===== src/rtl/alu_arbiter_if.sv =====
`default_nettype none
// +----------------------------------------------------------------------------+
// | Module      : alu_arbiter_if                                               |
// | Description : Requester/response bundle for alu_arbiter, plus the ALU      |
// |               operation encoding (alu_op_t) shared by both sides.          |
// |   slave  modport (arbiter) : in  req_valid, req_op, req_a, req_b,          |
// |                                  rsp_ready                                 |
// |                              out req_ready, rsp_valid, rsp_id,             |
// |                                  rsp_result, rsp_zero                      |
// |   master modport (clients) : the same signals, opposite directions         |
// | Revision    : 1.0  initial release                                         |
// +----------------------------------------------------------------------------+

// Encodings 3'd7 and above are not valid operations; the ALU returns 0 for
// them, so the arbiter needs no special handling for them.
typedef enum logic [2:0] {
  ALU_ADD  = 3'd0,
  ALU_SUB  = 3'd1,
  ALU_SLT  = 3'd2,
  ALU_SLTU = 3'd3,
  ALU_AND  = 3'd4,
  ALU_OR   = 3'd5,
  ALU_XOR  = 3'd6
} alu_op_t;

interface alu_arbiter_if #(
  parameter int NUM_REQ = 2,
  parameter int ID_W    = $clog2(NUM_REQ)
);
  logic    [NUM_REQ-1:0]       req_valid;
  logic    [NUM_REQ-1:0]       req_ready;
  alu_op_t [NUM_REQ-1:0]       req_op;
  logic    [NUM_REQ-1:0][31:0] req_a;
  logic    [NUM_REQ-1:0][31:0] req_b;
  logic                        rsp_valid;
  logic                        rsp_ready;
  logic    [ID_W-1:0]          rsp_id;
  logic    [31:0]              rsp_result;
  logic                        rsp_zero;

  modport slave (
    input  req_valid, req_op, req_a, req_b, rsp_ready,
    output req_ready, rsp_valid, rsp_id, rsp_result, rsp_zero
  );

  modport master (
    output req_valid, req_op, req_a, req_b, rsp_ready,
    input  req_ready, rsp_valid, rsp_id, rsp_result, rsp_zero
  );
endinterface

`default_nettype wire


===== src/rtl/alu_arbiter.sv =====
`default_nettype none
// +----------------------------------------------------------------------------+
// | Module      : alu_arbiter                                                  |
// | Description : Round-robin sharing of one 32-bit ALU between NUM_REQ        |
// |               requesters, with a single registered response slot that      |
// |               supports backpressure and one operation per cycle.           |
// |   clk           in   clock, rising edge                                    |
// |   rst           in   synchronous, active-high reset                        |
// |   bus           slave modport of alu_arbiter_if (requests and response)    |
// |   stat_wait_cnt out  per-requester stall counters                          |
// | Config macro: ALU_ARB_STATS_EN builds the saturating stall counters;       |
// |               when it is undefined, stat_wait_cnt is tied to zero.         |
// | Revision    : 1.0  initial release                                         |
// +----------------------------------------------------------------------------+
module alu_arbiter #(
  parameter int NUM_REQ = 2,   // 2..4
  parameter int CNT_W   = 16
) (
  input  wire logic                           clk,
  input  wire logic                           rst,
  alu_arbiter_if.slave                        bus,
  output logic [NUM_REQ-1:0][CNT_W-1:0]       stat_wait_cnt
);

  localparam int              ID_W      = $clog2(NUM_REQ);
  localparam logic [ID_W:0]   C_NUM_REQ = (ID_W+1)'(NUM_REQ);
  localparam logic [ID_W-1:0] C_LAST_ID = ID_W'(NUM_REQ - 1);

  logic            rsp_valid_q,  rsp_valid_d;
  logic [ID_W-1:0] rsp_id_q,     rsp_id_d;
  logic [31:0]     rsp_result_q, rsp_result_d;
  logic            rsp_zero_q,   rsp_zero_d;
  logic [ID_W-1:0] rr_ptr_q,     rr_ptr_d;

  logic               can_accept;
  logic [NUM_REQ-1:0] grant;
  logic [ID_W-1:0]    sel_id;
  logic               fire;
  logic [ID_W:0]      scan_sum;
  logic [ID_W-1:0]    scan_idx;

  alu_op_t     alu_op;
  logic [31:0] alu_a;
  logic [31:0] alu_b;
  logic [31:0] alu_result;
  logic        alu_zero;

  // Grant: scan from rr_ptr upward (wrapping). The loop runs from the farthest
  // position back to the nearest so the last hit - the closest one to rr_ptr -
  // is the one that remains.
  always_comb begin
    grant      = '0;
    sel_id     = '0;
    scan_sum   = '0;
    scan_idx   = '0;
    can_accept = !rsp_valid_q || bus.rsp_ready;
    if (!rst && can_accept) begin
      for (int k = NUM_REQ - 1; k >= 0; k--) begin
        scan_sum = {1'b0, rr_ptr_q} + (ID_W+1)'(k);
        if (scan_sum >= C_NUM_REQ) begin
          scan_sum = scan_sum - C_NUM_REQ;
        end
        scan_idx = scan_sum[ID_W-1:0];
        if (bus.req_valid[scan_idx]) begin
          grant           = '0;
          grant[scan_idx] = 1'b1;
          sel_id          = scan_idx;
        end
      end
    end
    fire = |grant;
  end

  // The ALU always sees the selected requester; its output is only captured
  // when a handshake completes.
  always_comb begin
    alu_op = bus.req_op[sel_id];
    alu_a  = bus.req_a[sel_id];
    alu_b  = bus.req_b[sel_id];
  end

  alu u_alu (
    .op      (alu_op),
    .a       (alu_a),
    .b       (alu_b),
    .result  (alu_result),
    .is_zero (alu_zero)
  );

  // A new fire overwrites the slot even while it drains, which keeps the
  // throughput at one operation per cycle. A plain drain only clears valid.
  always_comb begin
    rsp_valid_d  = rsp_valid_q;
    rsp_id_d     = rsp_id_q;
    rsp_result_d = rsp_result_q;
    rsp_zero_d   = rsp_zero_q;
    rr_ptr_d     = rr_ptr_q;
    if (fire) begin
      rsp_valid_d  = 1'b1;
      rsp_id_d     = sel_id;
      rsp_result_d = alu_result;
      rsp_zero_d   = alu_zero;
      rr_ptr_d     = (sel_id == C_LAST_ID) ? '0 : sel_id + 1'b1;
    end else if (rsp_valid_q && bus.rsp_ready) begin
      rsp_valid_d  = 1'b0;
    end
  end

  always_ff @(posedge clk) begin
    if (rst) begin
      rsp_valid_q  <= 1'b0;
      rsp_id_q     <= '0;
      rsp_result_q <= '0;
      rsp_zero_q   <= 1'b0;
      rr_ptr_q     <= '0;
    end else begin
      rsp_valid_q  <= rsp_valid_d;
      rsp_id_q     <= rsp_id_d;
      rsp_result_q <= rsp_result_d;
      rsp_zero_q   <= rsp_zero_d;
      rr_ptr_q     <= rr_ptr_d;
    end
  end

  assign bus.req_ready  = grant;
  assign bus.rsp_valid  = rsp_valid_q;
  assign bus.rsp_id     = rsp_id_q;
  assign bus.rsp_result = rsp_result_q;
  assign bus.rsp_zero   = rsp_zero_q;

`ifdef ALU_ARB_STATS_EN
  localparam logic [CNT_W-1:0] C_CNT_MAX = '1;

  logic [NUM_REQ-1:0][CNT_W-1:0] wait_cnt_q, wait_cnt_d;

  // A stall is any cycle a requester is valid but not granted, including
  // cycles lost to response backpressure. Counters saturate.
  always_comb begin
    wait_cnt_d = wait_cnt_q;
    for (int i = 0; i < NUM_REQ; i++) begin
      if (bus.req_valid[i] && !grant[i] && (wait_cnt_q[i] != C_CNT_MAX)) begin
        wait_cnt_d[i] = wait_cnt_q[i] + 1'b1;
      end
    end
  end

  always_ff @(posedge clk) begin
    if (rst) begin
      wait_cnt_q <= '0;
    end else begin
      wait_cnt_q <= wait_cnt_d;
    end
  end

  assign stat_wait_cnt = wait_cnt_q;
`else
  assign stat_wait_cnt = '0;
`endif

endmodule

// +----------------------------------------------------------------------------+
// | Module      : alu                                                          |
// | Description : Combinational 32-bit ALU. Invalid operations give 0.         |
// |   op in, a in, b in, result out, is_zero out                               |
// | Revision    : 1.0  initial release                                         |
// +----------------------------------------------------------------------------+
module alu (
  input  wire alu_op_t     op,
  input  wire logic [31:0] a,
  input  wire logic [31:0] b,
  output logic      [31:0] result,
  output logic             is_zero
);

  always_comb begin
    result = '0;
    case (op)
      ALU_ADD:  result = a + b;
      ALU_SUB:  result = a - b;
      ALU_SLT:  result = {31'b0, ($signed(a) < $signed(b))};
      ALU_SLTU: result = {31'b0, (a < b)};
      ALU_AND:  result = a & b;
      ALU_OR:   result = a | b;
      ALU_XOR:  result = a ^ b;
      default:  result = '0;
    endcase
    is_zero = (result == 32'd0);
  end

endmodule

`default_nettype wire


===== src/flat_wrapper.sv =====
// flat-port wrapper written by rule: the top's interface ports become plain ports
module alu_arbiter_flat 
#(
  parameter int NUM_REQ = 2,          
  parameter int CNT_W   = 16
)
  (clk, rst, stat_wait_cnt, bus_req_valid, bus_req_op, bus_req_a, bus_req_b, bus_rsp_ready, bus_req_ready, bus_rsp_valid, bus_rsp_id, bus_rsp_result, bus_rsp_zero);
  alu_arbiter_if #(.NUM_REQ(NUM_REQ)) bus_i ();
  input  wire logic clk;
  input  wire logic rst;
  output logic [NUM_REQ-1:0][CNT_W-1:0] stat_wait_cnt;
  input wire logic [$bits(bus_i.req_valid)-1:0] bus_req_valid;
  input wire logic [$bits(bus_i.req_op)-1:0] bus_req_op;
  input wire logic [$bits(bus_i.req_a)-1:0] bus_req_a;
  input wire logic [$bits(bus_i.req_b)-1:0] bus_req_b;
  input wire logic [$bits(bus_i.rsp_ready)-1:0] bus_rsp_ready;
  output wire logic [$bits(bus_i.req_ready)-1:0] bus_req_ready;
  output wire logic [$bits(bus_i.rsp_valid)-1:0] bus_rsp_valid;
  output wire logic [$bits(bus_i.rsp_id)-1:0] bus_rsp_id;
  output wire logic [$bits(bus_i.rsp_result)-1:0] bus_rsp_result;
  output wire logic [$bits(bus_i.rsp_zero)-1:0] bus_rsp_zero;
  assign bus_i.req_valid = bus_req_valid;
  assign bus_i.req_op = bus_req_op;
  assign bus_i.req_a = bus_req_a;
  assign bus_i.req_b = bus_req_b;
  assign bus_i.rsp_ready = bus_rsp_ready;
  assign bus_req_ready = bus_i.req_ready;
  assign bus_rsp_valid = bus_i.rsp_valid;
  assign bus_rsp_id = bus_i.rsp_id;
  assign bus_rsp_result = bus_i.rsp_result;
  assign bus_rsp_zero = bus_i.rsp_zero;
  alu_arbiter #(.NUM_REQ(NUM_REQ), .CNT_W(CNT_W)) u_core (.clk(clk), .rst(rst), .bus(bus_i), .stat_wait_cnt(stat_wait_cnt));
endmodule

===== config.mk =====
export PLATFORM = ihp-sg13g2
export DESIGN_NAME = alu_arbiter_flat
export DESIGN_NICKNAME = d
export VERILOG_FILES = /design/src/rtl/alu_arbiter_if.sv /design/src/rtl/alu_arbiter.sv /design/src/flat_wrapper.sv
export SDC_FILE = /design/constraint.sdc
export NUM_CORES = 1
export LEC_CHECK = 0
export ABC_AREA = 1
export BUFFER_PORTS_ARGS = -buffer_cell sg13g2_buf_2
export CAP_MARGIN = 5
export CORE_ASPECT_RATIO = 1.5
export CORE_UTILIZATION = 50
export CTS_CLUSTER_DIAMETER = 150
export CTS_CLUSTER_SIZE = 8
export DETAILED_ROUTE_END_ITERATION = 8
export HOLD_SLACK_MARGIN = 0.05
export PLACE_DENSITY = 0.9
export RECOVER_POWER = 25
export SYNTH_ARGS = -nofsm -noshare
export SYNTH_HDL_FRONTEND = slang
export SYNTH_SLANG_ARGS = --single-unit

===== constraint.sdc =====
create_clock -name clk -period 4.35 [get_ports clk]
set_input_delay 0.87 -clock clk [delete_from_list [all_inputs] [get_ports clk]]
set_output_delay 0.87 -clock clk [all_outputs]
set_load 0.02 [all_outputs]

# ---- After elaboration in Yosys (flattened, before gate mapping)
# Index checks and enable logic that the tools add are counted.
dict set report totals {
  regBits 36
}
dict set report op_classes {
  n_addsub 6
  n_lt_le_gt_ge 9
  n_eq_ne 6
  muxes 28
  bitwise 3
  n_reduce_logical 11
}
# cell count
set op_table {}
lappend op_table {{$pmux 32 s7} 1}
lappend op_table {{$mux 32} 4}
lappend op_table {{$lt 32x32->1} 2}
lappend op_table {{$add 32x32->32} 1}
lappend op_table {{$and 32x32->32} 1}
lappend op_table {{$logic_not 32->1} 1}
lappend op_table {{$or 32x32->32} 1}
lappend op_table {{$sub 32x32->32} 1}
lappend op_table {{$xor 32x32->32} 1}
lappend op_table {{$mux 1} 16}
lappend op_table {{$eq 3x3->1 const B} 3}
lappend op_table {{$eq 3x2->1 const B} 2}
lappend op_table {{$lt 1x2->1 const B} 3}
lappend op_table {{$mux 2} 3}
lappend op_table {{$mux 3} 2}
lappend op_table {{$logic_and 1x1->1} 4}
lappend op_table {{$eq 3x1->1 const B} 1}
lappend op_table {{$logic_not 3->1} 1}
lappend op_table {{$add 1x1->2 const B} 1}
lappend op_table {{$demux 1 s1} 2}
lappend op_table {{$ge 1x1->1 const B} 2}
lappend op_table {{$ge 1x2->1 const B} 1}
lappend op_table {{$ge 2x2->1 const B} 1}
lappend op_table {{$logic_not 1->1} 2}
lappend op_table {{other kinds (5)} 6}

# ---- Logic depth before layout (Yosys ltp)
# Gate-level depths: netlist of the first run.
dict set report logic_depth {
  ltp_word 14
  depth_mapped 56
  ltp_nobuf 56
}

# ---- By module
# Synthesis of the first run repeated with hierarchy kept, for this count alone.
dict set report hier_totals {
  cells_unflattened 1047
  area_unflattened_um2 11395.6
}
# module n_inst cells_each area_per_inst_um2 seq_area_each_um2
set by_module_without_submodules {}
lappend by_module_without_submodules {alu 1 703 6006.8 0.0}
lappend by_module_without_submodules {alu_arbiter 1 344 5388.8 1763.6}

# ---- Least setup slack after synthesis of the first run
# Ideal clock, no wire load.
dict set report synth_timing {
  path_type {input-to-reg}
  start {in rst}
  end {reg u_core.rsp_zero_q (netlist: u_core.bus.rsp_zero)}
  setup_time_ns 0.121
  arrival_ns 4.099
  t_required_ns 4.229
  path_slack_ns 0.130
  path_stages 41
  n_path_buf 11
  path_cell_list {buf_8 a21oi_2 nand2_2 buf_8 buf_8 buf_16 buf_8 buf_16 buf_16 buf_16 buf_8 buf_8 nand2b_1 o21ai_1 inv_1 nor2_1 inv_1 nor2_2 [5 not listed] nor4_1 nand4_1 nor2_1 nand4_1 nor3_1 nand3_1 nor3_1 nor2b_1 nand2_1 nor3_2 nand2_1 nor2_1 nand2_1 nor2_1 nand3_1 nor2b_2 nand3_1 a21oi_2}
}
dict set report synth_between {
  elab_chain_len 8
  elab_cells_between_ends 27
  cone_classes {add/sub (2); order compare (2); eq/ne (6); mux (9); bitwise (3); reduce/logical (5)}
}
# item line
set synth_lines {}
lappend synth_lines {{start: declaration} flat_wrapper.sv:10} ;# input wire logic rst;
lappend synth_lines {{$logic_not 1->1} alu_arbiter.sv:57} ;# if (!rst && can_accept) begin
lappend synth_lines {{$logic_and 1x1->1} alu_arbiter.sv:57}
lappend synth_lines {{$mux 1} alu_arbiter.sv:57}
lappend synth_lines {{$mux 32 (not written as such) (tied with other cells) (2 in a row)} alu_arbiter.sv:78} ;# alu_a = bus.req_a[sel_id];
lappend synth_lines {{$sub 32x32->32 (tied with other cells)} alu_arbiter.sv:180} ;# ALU_SUB: result = a - b;
lappend synth_lines {{$pmux 32 s7} alu_arbiter.sv:178} ;# case (op)
lappend synth_lines {{$logic_not 32->1} alu_arbiter.sv:188} ;# is_zero = (result == 32'd0);
lappend synth_lines {{end signal: assignment} alu_arbiter.sv:120} ;# rsp_zero_q <= rsp_zero_d;
lappend synth_lines {{end: declaration} alu_arbiter.sv:32} ;# logic rsp_zero_q, rsp_zero_d;
# Parallel ways exist; a longest one is shown, timed or not. The select of a mux whose other input is x is not followed.
# A chain may end at the register's enable or synchronous reset.

# ---- Worst setup path after layout of the first run
dict set report layout_timing {
  start {in bus_req_valid[0]}
  end {reg u_core.rsp_zero_q (netlist: u_core.bus.rsp_zero)}
}
dict set report layout_between {
  elab_chain_len 10
  elab_cells_between_ends 33
  cone_classes {add/sub (2); order compare (2); eq/ne (6); mux (17); bitwise (3); reduce/logical (3)}
}
# item line
set layout_lines {}
lappend layout_lines {{start: declaration} flat_wrapper.sv:12} ;# input wire logic [$bits(bus_i.req_valid)-1:0] bus_req_valid;
lappend layout_lines {{$mux 1 (not written as such) (2 in a row)} alu_arbiter.sv:64} ;# if (bus.req_valid[scan_idx]) begin
lappend layout_lines {{$mux 1 (2 in a row)} alu_arbiter.sv:64}
lappend layout_lines {{$mux 1} alu_arbiter.sv:57}
lappend layout_lines {{$mux 32 (not written as such) (tied with other cells) (2 in a row)} alu_arbiter.sv:78}
lappend layout_lines {{$sub 32x32->32 (tied with other cells)} alu_arbiter.sv:180}
lappend layout_lines {{$pmux 32 s7} alu_arbiter.sv:178}
lappend layout_lines {{$logic_not 32->1} alu_arbiter.sv:188}
# Parallel ways exist; a longest one is shown, timed or not. The select of a mux whose other input is x is not followed.

==> run_results.csv, run 1 <==
group,metric,value,unit
logic_synthesis,synth_simple_gate_area_frac,0.429,
floorplanning,die_h,213,µm
setup_path,cp.arrival,4.42,ns
layout,n_antenna_cell,0,
timing,drv_fanout,0,
clock_network,clock_path_buffers,2,
timing,hold_viol_final,0,
place,dp_hpwl,23600,µm
logic_synthesis,synth.top_cell.area_share,0.167,
global_route,grt_usage,0.110,
drt,dr.pass1.iters,5,
status,violations,"negative setup slack",
place,placedInstanceArea,0.0126,mm²
setup_path,endpoint_kind,"flop",
clock_network,cts_tree,"done",
setup_path,cp_slowest_cell,"o21ai_1",
floorplanning,dieArea,0.0327,mm²
timing,grt_setup_unrepaired,"true",
logic_synthesis,synth_top_cell_by_area,"dfrbpq_1",
power_and_ir_drop,combPwrFrac,0.472,
global_route,grt_pass1_wl,42300,µm
logic_synthesis,synth_area_leaders,"dfrbpq_1, o21ai_1, nor2_1",
setup_path,r2r_end,"u_core.bus.rsp_zero$_SDFFE_PP0P_",
setup_path,critPathMostFrequentCell,"nand2_2",
layout,syn_to_final_growth,26.7,%
worst_hold_path,min_path_type,"reg2reg",
timing,setup_viol,1,
drt,vias_per_cell,5.62,
logic_synthesis,ys_ff_latch,36,
global_route,grt_max_degree,9,
logic_synthesis,ys_types,35,
logic_synthesis,synth_xor_area_frac,0.00964,
global_route,grt_use_metal3,0.159,
floorplanning,taps,0,
drt,postRouteWirelength,28400,µm
setup_path,crit_required,4.40,ns
power_and_ir_drop,p_int,0.000903,W
power_and_ir_drop,leakagePower,511,nW
power_and_ir_drop,seqPwrFrac,0.353,
setup_path,worstSetupStartpointType,"input port",
global_route,grt_overflow,0,
power_and_ir_drop,p_total,0.00142,W
global_route,grt_util_metal2,0.298,
place,dp.cells,1299,
clock_network,numCtsBuffers,9,
layout,fin_nets,1501,
timing,clock.fmax,0.229,GHz
timing,max_slew_margin,0.894,
floorplanning,initial_utilization,0.513,
logic_synthesis,yosysWarnings,1,
setup_path,reg2reg_slack,0.53,ns
layout,drive_gt1_frac,0.219,
timing,setup-tns-final,-0.0247,ns
worst_hold_path,min_delay_worst_endpoint,"u_core.bus.rsp_id$_SDFFE_PP0P_",
power_and_ir_drop,swShare,0.366,
clock_network,clk_latency,0.17,ns
logic_synthesis,syn_area_per_cell,10.2,µm²
worst_hold_path,hold_start,"u_core.bus.rsp_id$_SDFFE_PP0P_",
clock_network,ctsHoldBuffers,0,
timing,period_needed,4.37,ns
clock_network,clkTransAtPathRegs,0.03,ns
timing,skew,0.00204,ns
timing,period_share,1.01,
setup_path,cp_slowest_stage_delay,0.15,ns
worst_hold_path,holdPathStages,2,
floorplanning,ioPinCount,208,
clock_network,clk_root_buffer_cell,"buf_8",
timing,worst_slack,-0.0247,ns
logic_synthesis,synth_compound_area_frac,0.249,
clock_network,h-tree-depth,3,
layout,final_cells,1364,
place,gp_congestion,0.600,
drt,ant_nets,0,
logic_synthesis,synth_area,0.0105,mm²
global_route,use_metal4,0.00126,
setup_path,ff2ff_path_depth,37,
logic_synthesis,netlist_instances,1035,
logic_synthesis,synth_flop_cell,"dfrbpq_1",
power_and_ir_drop,switchingPower,0.000521,W
place,io_buffer_count,175,
floorplanning,num_rows,46,
setup_path,reg2reg_from,"u_core.bus.rsp_valid$_SDFFE_PP0P_",
global_route,antenna_found_initial,0,
drt,drt_iter0_markers,585,
status,status,"finished, violations left",
drt,wl_per_cell,20.8,µm
logic_synthesis,synth_comb_area_leader,"simple AND/OR/NAND/NOR gates",
flow_run,cap_violations,0,
setup_path,path_max_fanout,8,
global_route,grt_pass1_vias,6755,
floorplanning,core_area,0.0205,mm²
timing,tightest_slew,0.266,ns
logic_synthesis,synthMuxAreaShare,0,
drt,drcViolationCount,0,
clock_network,clock-sinks,36,
floorplanning,die_x,154,µm
global_route,busiest_layer,"Metal2",
setup_path,critPathKind,"in2reg",
power_and_ir_drop,clock_power_share,0.175,
logic_synthesis,yosysSeqAreaShare,0.167,
timing,drv_slew,0,
power_and_ir_drop,ir_drop,0.00239,V
power_and_ir_drop,power_density,107,mW/mm²
layout,stdcell_area,0.0134,mm²
drt,vias,7665,
layout,post-route-util,0.650,
[state kept, by name, summed over array words and instances, names as in the netlist]
| register | cells |
|---|---|
| u_core.bus.rsp_zero | 1 |
| u_core.bus.rsp_result | 32 |
| u_core.bus.rsp_valid | 1 |
| u_core.rr_ptr_q | 1 |
| u_core.bus.rsp_id | 1 |
[logic make-up (layout without fill, tap and decap cells)]
logic type,after synthesis,after routing
other cells,2,68
simple gates,523,523
xor+xnor,7,7
buf+inv,199,462
flops,36,36
compound gates,268,268
[how the worst max path moves through the flow]
stage                     startpoint                          endpoint  slack (ns)  cells after the start
floorplan                        rst  u_core.bus.rsp_zero$_SDFFE_PP0P_        0.13                     41
global route        bus_req_valid[0]  u_core.bus.rsp_zero$_SDFFE_PP0P_       -0.30                     40
detailed placement  bus_req_valid[0]  u_core.bus.rsp_zero$_SDFFE_PP0P_       -0.19                     32
finish              bus_req_valid[0]  u_core.bus.rsp_zero$_SDFFE_PP0P_       -0.02                     40
CTS                 bus_req_valid[0]  u_core.bus.rsp_zero$_SDFFE_PP0P_        0.01                     33
global placement    bus_req_valid[0]  u_core.bus.rsp_zero$_SDFFE_PP0P_       -0.13                     32
[cell usage after synthesis, drive strengths merged (16+ instances only)]
master and instances:
nand2b 80, dfrbpq 36, a22oi 17, buf 73, a21oi 84, o21ai 148, a221oi 16, nand3 66
inv 126, nor2b 21, nand2 164, nor2 158
[area by class of cell]
cell class | instances | area, µm²
repair buffers | 323 | 2830
flip-flops and latches | 36 | 1760
tie cells | 68 | 494
multi-input cells | 798 | 7300
inverters | 126 | 726
clock inverters | 4 | 21.8
fillers | 1215 | 7180
clock buffers | 9 | 212
[layer usage]
metal	wire length, µm	up-vias
Metal1	-	3966
Metal2	14700	3340
Metal3	11500	359
Metal4	2190	0
Metal5	0	-
[layout by cell type, fill, tap and decap left out, drive strengths merged, types with 6 or more instances in the layout]
master and count:
nor3 8, nand3 66, inv 130, nand3b 7, nor2 158, a221oi 16
tiehi 36, buf 332, nand4 6, a21oi 84, xnor2 7, and2 6
nand2 164, nor2b 21, a22oi 17, tielo 32, o21ai 148, dfrbpq 36
nand2b 80
[timing repair]
item	4_1_cts	5_1_grt
resized for setup	0	29
endpoints found under the setup margin	1	7
setup buffers	1	51
pin swaps	1	29
[metrics by stage]
step | hold slack (ns) | setup WS [ns]
3_5_place_dp | 0.299 | -0.186
2_1_floorplan | 0.287 | 0.130
4_1_cts | 0.306 | 0.0125
6_report | 0.310 | -0.0247
3_3_place_gp | 0.298 | -0.127
5_1_grt | 0.333 | -0.302
[power by group through the flow]
| stage | clock (W) | combinational [W] | sequential (W) |
|---|---|---|---|
| 6_report | 0.000249 | 0.000672 | 0.000503 |
| 5_1_grt | 0.000268 | 0.000739 | 0.000506 |
| 4_1_cts | 0.000253 | 0.000625 | 0.000504 |
| 3_5_place_dp | 0 | 0.000620 | 0.000507 |
| 3_3_place_gp | 0 | 0.000606 | 0.000506 |
| 2_1_floorplan | 0 | 0.000435 | 0.000523 |
[worst max-delay path: cells and delay by family]
family	cells	cell delay (ns)
buffers and inverters	7	0.46
AND/OR/NAND/NOR	21	1.79
AO/OA/AOI/OAI	12	1.31
Note: power is estimated with default switching activity, not from simulation.
==> run 2: changes to the inputs <==
CORE_UTILIZATION = 51   (was 50)
SYNTH_HIERARCHICAL = 1   (was not set)
==> run_results.csv, run 2 <==
group,metric,value,unit
timing,hold_viol_final,0,
setup_path,worstSetupStartpointType,"input port",
timing,setup_viol,4,
logic_synthesis,ys_ff_latch,36,
layout,drive_gt1_frac,0.243,
power_and_ir_drop,leakagePower,525,nW
setup_path,critical_path.top_delay_family,"simple AND/OR/NAND/NOR gates",
floorplanning,die_h,218,µm
status,violations,"negative setup slack",
worst_hold_path,min_path_type,"reg2reg",
layout,largest_register_ffs,32,
drt,ant_nets,0,
worst_hold_path,hold_start,"u_core/bus.rsp_id$_SDFFE_PP0P_",
logic_synthesis,synth_area,0.0114,mm²
timing,drv_fanout,0,
floorplanning,ioPinCount,208,
logic_synthesis,ys_types,35,
clock_network,numCtsBuffers,9,
layout,register_area,0.00176,mm²
clock_network,clk_latency,0.17,ns
drt,vias,8506,
timing,setup-tns-final,-0.556,ns
place,dp.cells,1446,
logic_synthesis,synth_xor_area_frac,0.0153,
clock_network,h-tree-depth,3,
worst_hold_path,holdPathStages,2,
timing,tightest_slew,0.303,ns
setup_path,path_max_fanout,7,
drt,metal3_length,12600,µm
setup_path,r2r_end,"u_core/bus.rsp_zero$_SDFFE_PP0P_",
floorplanning,taps,0,
drt,dr.pass1.iters,4,
global_route,grt_pass1_vias,7781,
logic_synthesis,synth_compound_area_frac,0.124,
logic_synthesis,synth.top_cell.area_share,0.155,
logic_synthesis,ys_top_cells_by_count,"nand2_1, inv_1, nand3_1, nor2_1, mux2_1",
clock_network,clk_root_buffer_cell,"buf_8",
layout,syn_to_final_growth,34.1,%
global_route,grt_max_degree,9,
clock_network,clkTransAtPathRegs,0.03,ns
floorplanning,core_area,0.0220,mm²
layout,final_cells,1525,
setup_path,worst-path-buf-inv,7,
setup_path,ff2ff_path_depth,49,
logic_synthesis,yosysWarnings,5,
layout,mostFrequentLayoutCell,"buf_1",
layout,num-fill-cells,1119,
clock_network,cts_tree,"done",
floorplanning,die_x,157,µm
place,place_ws,-0.312,ns
drt,drt-metal2-wl,16100,µm
status,status,"finished, violations left",
setup_path,cp.arrival,4.65,ns
logic_synthesis,yosysMostFrequentCell,"nand2_1",
layout,multi_input_area,0.00818,mm²
drt,wl_per_cell,20.8,µm
timing,worst_slack,-0.249,ns
setup_path,cp_slowest_stage_delay,0.17,ns
drt,vias_per_cell,5.58,
power_and_ir_drop,power_density,102,mW/mm²
timing,period_needed,4.60,ns
place,dp_hpwl,25600,µm
logic_synthesis,synthMuxAreaShare,0.107,
power_and_ir_drop,ir_drop,0.00382,V
setup_path,critPathMostFrequentCell,"nand3_1",
layout,n_antenna_cell,0,
global_route,grt_usage,0.120,
flow_run,cap_violations,0,
timing,clock.fmax,0.217,GHz
floorplanning,dieArea,0.0343,mm²
layout,fin_nets,1662,
layout,final_cell_mix,"buf_1, buf_2, nand2_1, inv_1, nand3_1",
floorplanning,num_rows,48,
logic_synthesis,synth_top_cell_by_area,"dfrbpq_1",
global_route,grt_pass1_wl,48500,µm
logic_synthesis,synth_comb_area_leader,"simple AND/OR/NAND/NOR gates",
setup_path,reg2reg_from,"u_core/rr_ptr_q$_SDFFE_PP0P_",
drt,drt_iter0_markers,616,
logic_synthesis,synth_simple_gate_area_frac,0.455,
logic_synthesis,syn_area_per_cell,10.9,µm²
timing,max_slew_margin,0.879,
global_route,grt_overflow,0,
drt,drcViolationCount,0,
worst_hold_path,min_delay_worst_endpoint,"u_core/bus.rsp_id$_SDFFE_PP0P_",
drt,postRouteWirelength,31800,µm
setup_path,crit_required,4.40,ns
floorplanning,initial_utilization,0.517,
place,io_buffer_count,175,
logic_synthesis,yosysSeqAreaShare,0.155,
setup_path,endpoint_kind,"flop",
place,gp_congestion,0.562,
clock_network,ctsHoldBuffers,0,
power_and_ir_drop,p_total,0.00155,W
timing,drv_slew,0,
logic_synthesis,netlist_instances,1047,
clock_network,clock_path_buffers,2,
logic_synthesis,synth_area_leaders,"dfrbpq_1, nand2_1, mux2_1",
timing,skew,0.00251,ns
logic_synthesis,synth_flop_cell,"dfrbpq_1",
drt,dr_wl_metal4,3010,µm
timing,grt_setup_unrepaired,"true",
global_route,antenna_found_initial,0,
setup_path,reg2reg_slack,0.26,ns
clock_network,clock-sinks,36,
setup_path,critPathKind,"in2reg",
timing,period_share,1.06,
setup_path,cp_slowest_cell,"mux2_2",
==> run 2: cell types whose count changed after synthesis, sizes merged, moves of 4 or more <==
cell	delta
a21oi	-23
a221oi	-6
buf	-4
inv	+13
mux2	+67
nand2	+65
nand2b	-11
nand3	+39
nor2	-50
nor2b	+24
o21ai	-99
xnor2	+4
==> run 2: worst register-to-register path, delay by kind of cell, from the launching register on <==
| kind | cells | stage delay (ns) |
|---|---|---|
| AO/OA/AOI/OAI | 1 | 0.08 |
| XOR/XNOR | 1 | 0.13 |
| buffers and inverters | 6 | 0.45 |
| flip-flops | 1 | 0.20 |
| multiplexers | 1 | 0.17 |
| AND/OR/NAND/NOR | 40 | 2.97 |
==> run 2: timing repair <==
action,in CTS,in global routing
cloned,0,0
pin swaps,29,28
gates resized for setup,26,33
setup buffers,60,16
setup endpoints to repair,3,10
==> run 2: area by class of cell <==
type,instances,share of cell area
multi-input cells,801,0.535
repair buffers,468,0.251
flip-flops and latches,36,0.115
inverters,139,0.0514
tie cells,68,0.0323
clock buffers,9,0.0139
clock inverters,4,0.00142
==> run 2: logic make-up after synthesis <==
| kind of cell | Yosys count |
|---|---|
| other | 2 |
| buffers and inverters | 208 |
| DFF | 36 |
| and+or+nand+nor | 581 |
| xor gates and xnor gates | 12 |
| AOI/OAI and AO/OA | 141 |
| muxes | 67 |
==> run 2: worst max-delay path by stage <==
stage                     startpoint                          endpoint  cells after the start
finish              bus_req_valid[1]  u_core/bus.rsp_zero$_SDFFE_PP0P_                     50
floorplan              bus_rsp_ready  u_core/bus.rsp_zero$_SDFFE_PP0P_                     48
CTS                    bus_rsp_ready  u_core/bus.rsp_zero$_SDFFE_PP0P_                     47
detailed placement  bus_req_valid[1]  u_core/bus.rsp_zero$_SDFFE_PP0P_                     55
global placement       bus_rsp_ready  u_core/bus.rsp_zero$_SDFFE_PP0P_                     55
global route           bus_rsp_ready  u_core/bus.rsp_zero$_SDFFE_PP0P_                     50
==> run 2: per-stage QoR <==
stage | utilization | hold slack [ns] | area, µm²
3_5_place_dp | 0.650 | 0.300 | 14300
2_1_floorplan | - | 0.289 | 11900
6_report | 0.694 | 0.311 | 15300
3_3_place_gp | 0.650 | 0.299 | 14300
4_1_cts | 0.687 | 0.309 | 15100
5_1_grt | 0.694 | 0.334 | 15300
==> run 2: report_power, final <==
group / switching [W] / internal, W / total, W
clock: 0.0000921 / 0.000154 / 0.000247
sequential: 0.0000104 / 0.000491 / 0.000502
combinational: 0.000432 / 0.000373 / 0.000805
total: 0.000534 / 0.00102 / 0.00155
==> run 2: routing by layer <==
| metal | global-route usage | vias to the layer above | share of wire |
|---|---|---|---|
| Metal1 | - | 4265 | - |
| Metal2 | 0.320 | 3734 | 0.51 |
| Metal3 | 0.167 | 505 | 0.40 |
| Metal4 | 0.00593 | 2 | 0.095 |
| Metal5 | 0 | - | 0.00066 |
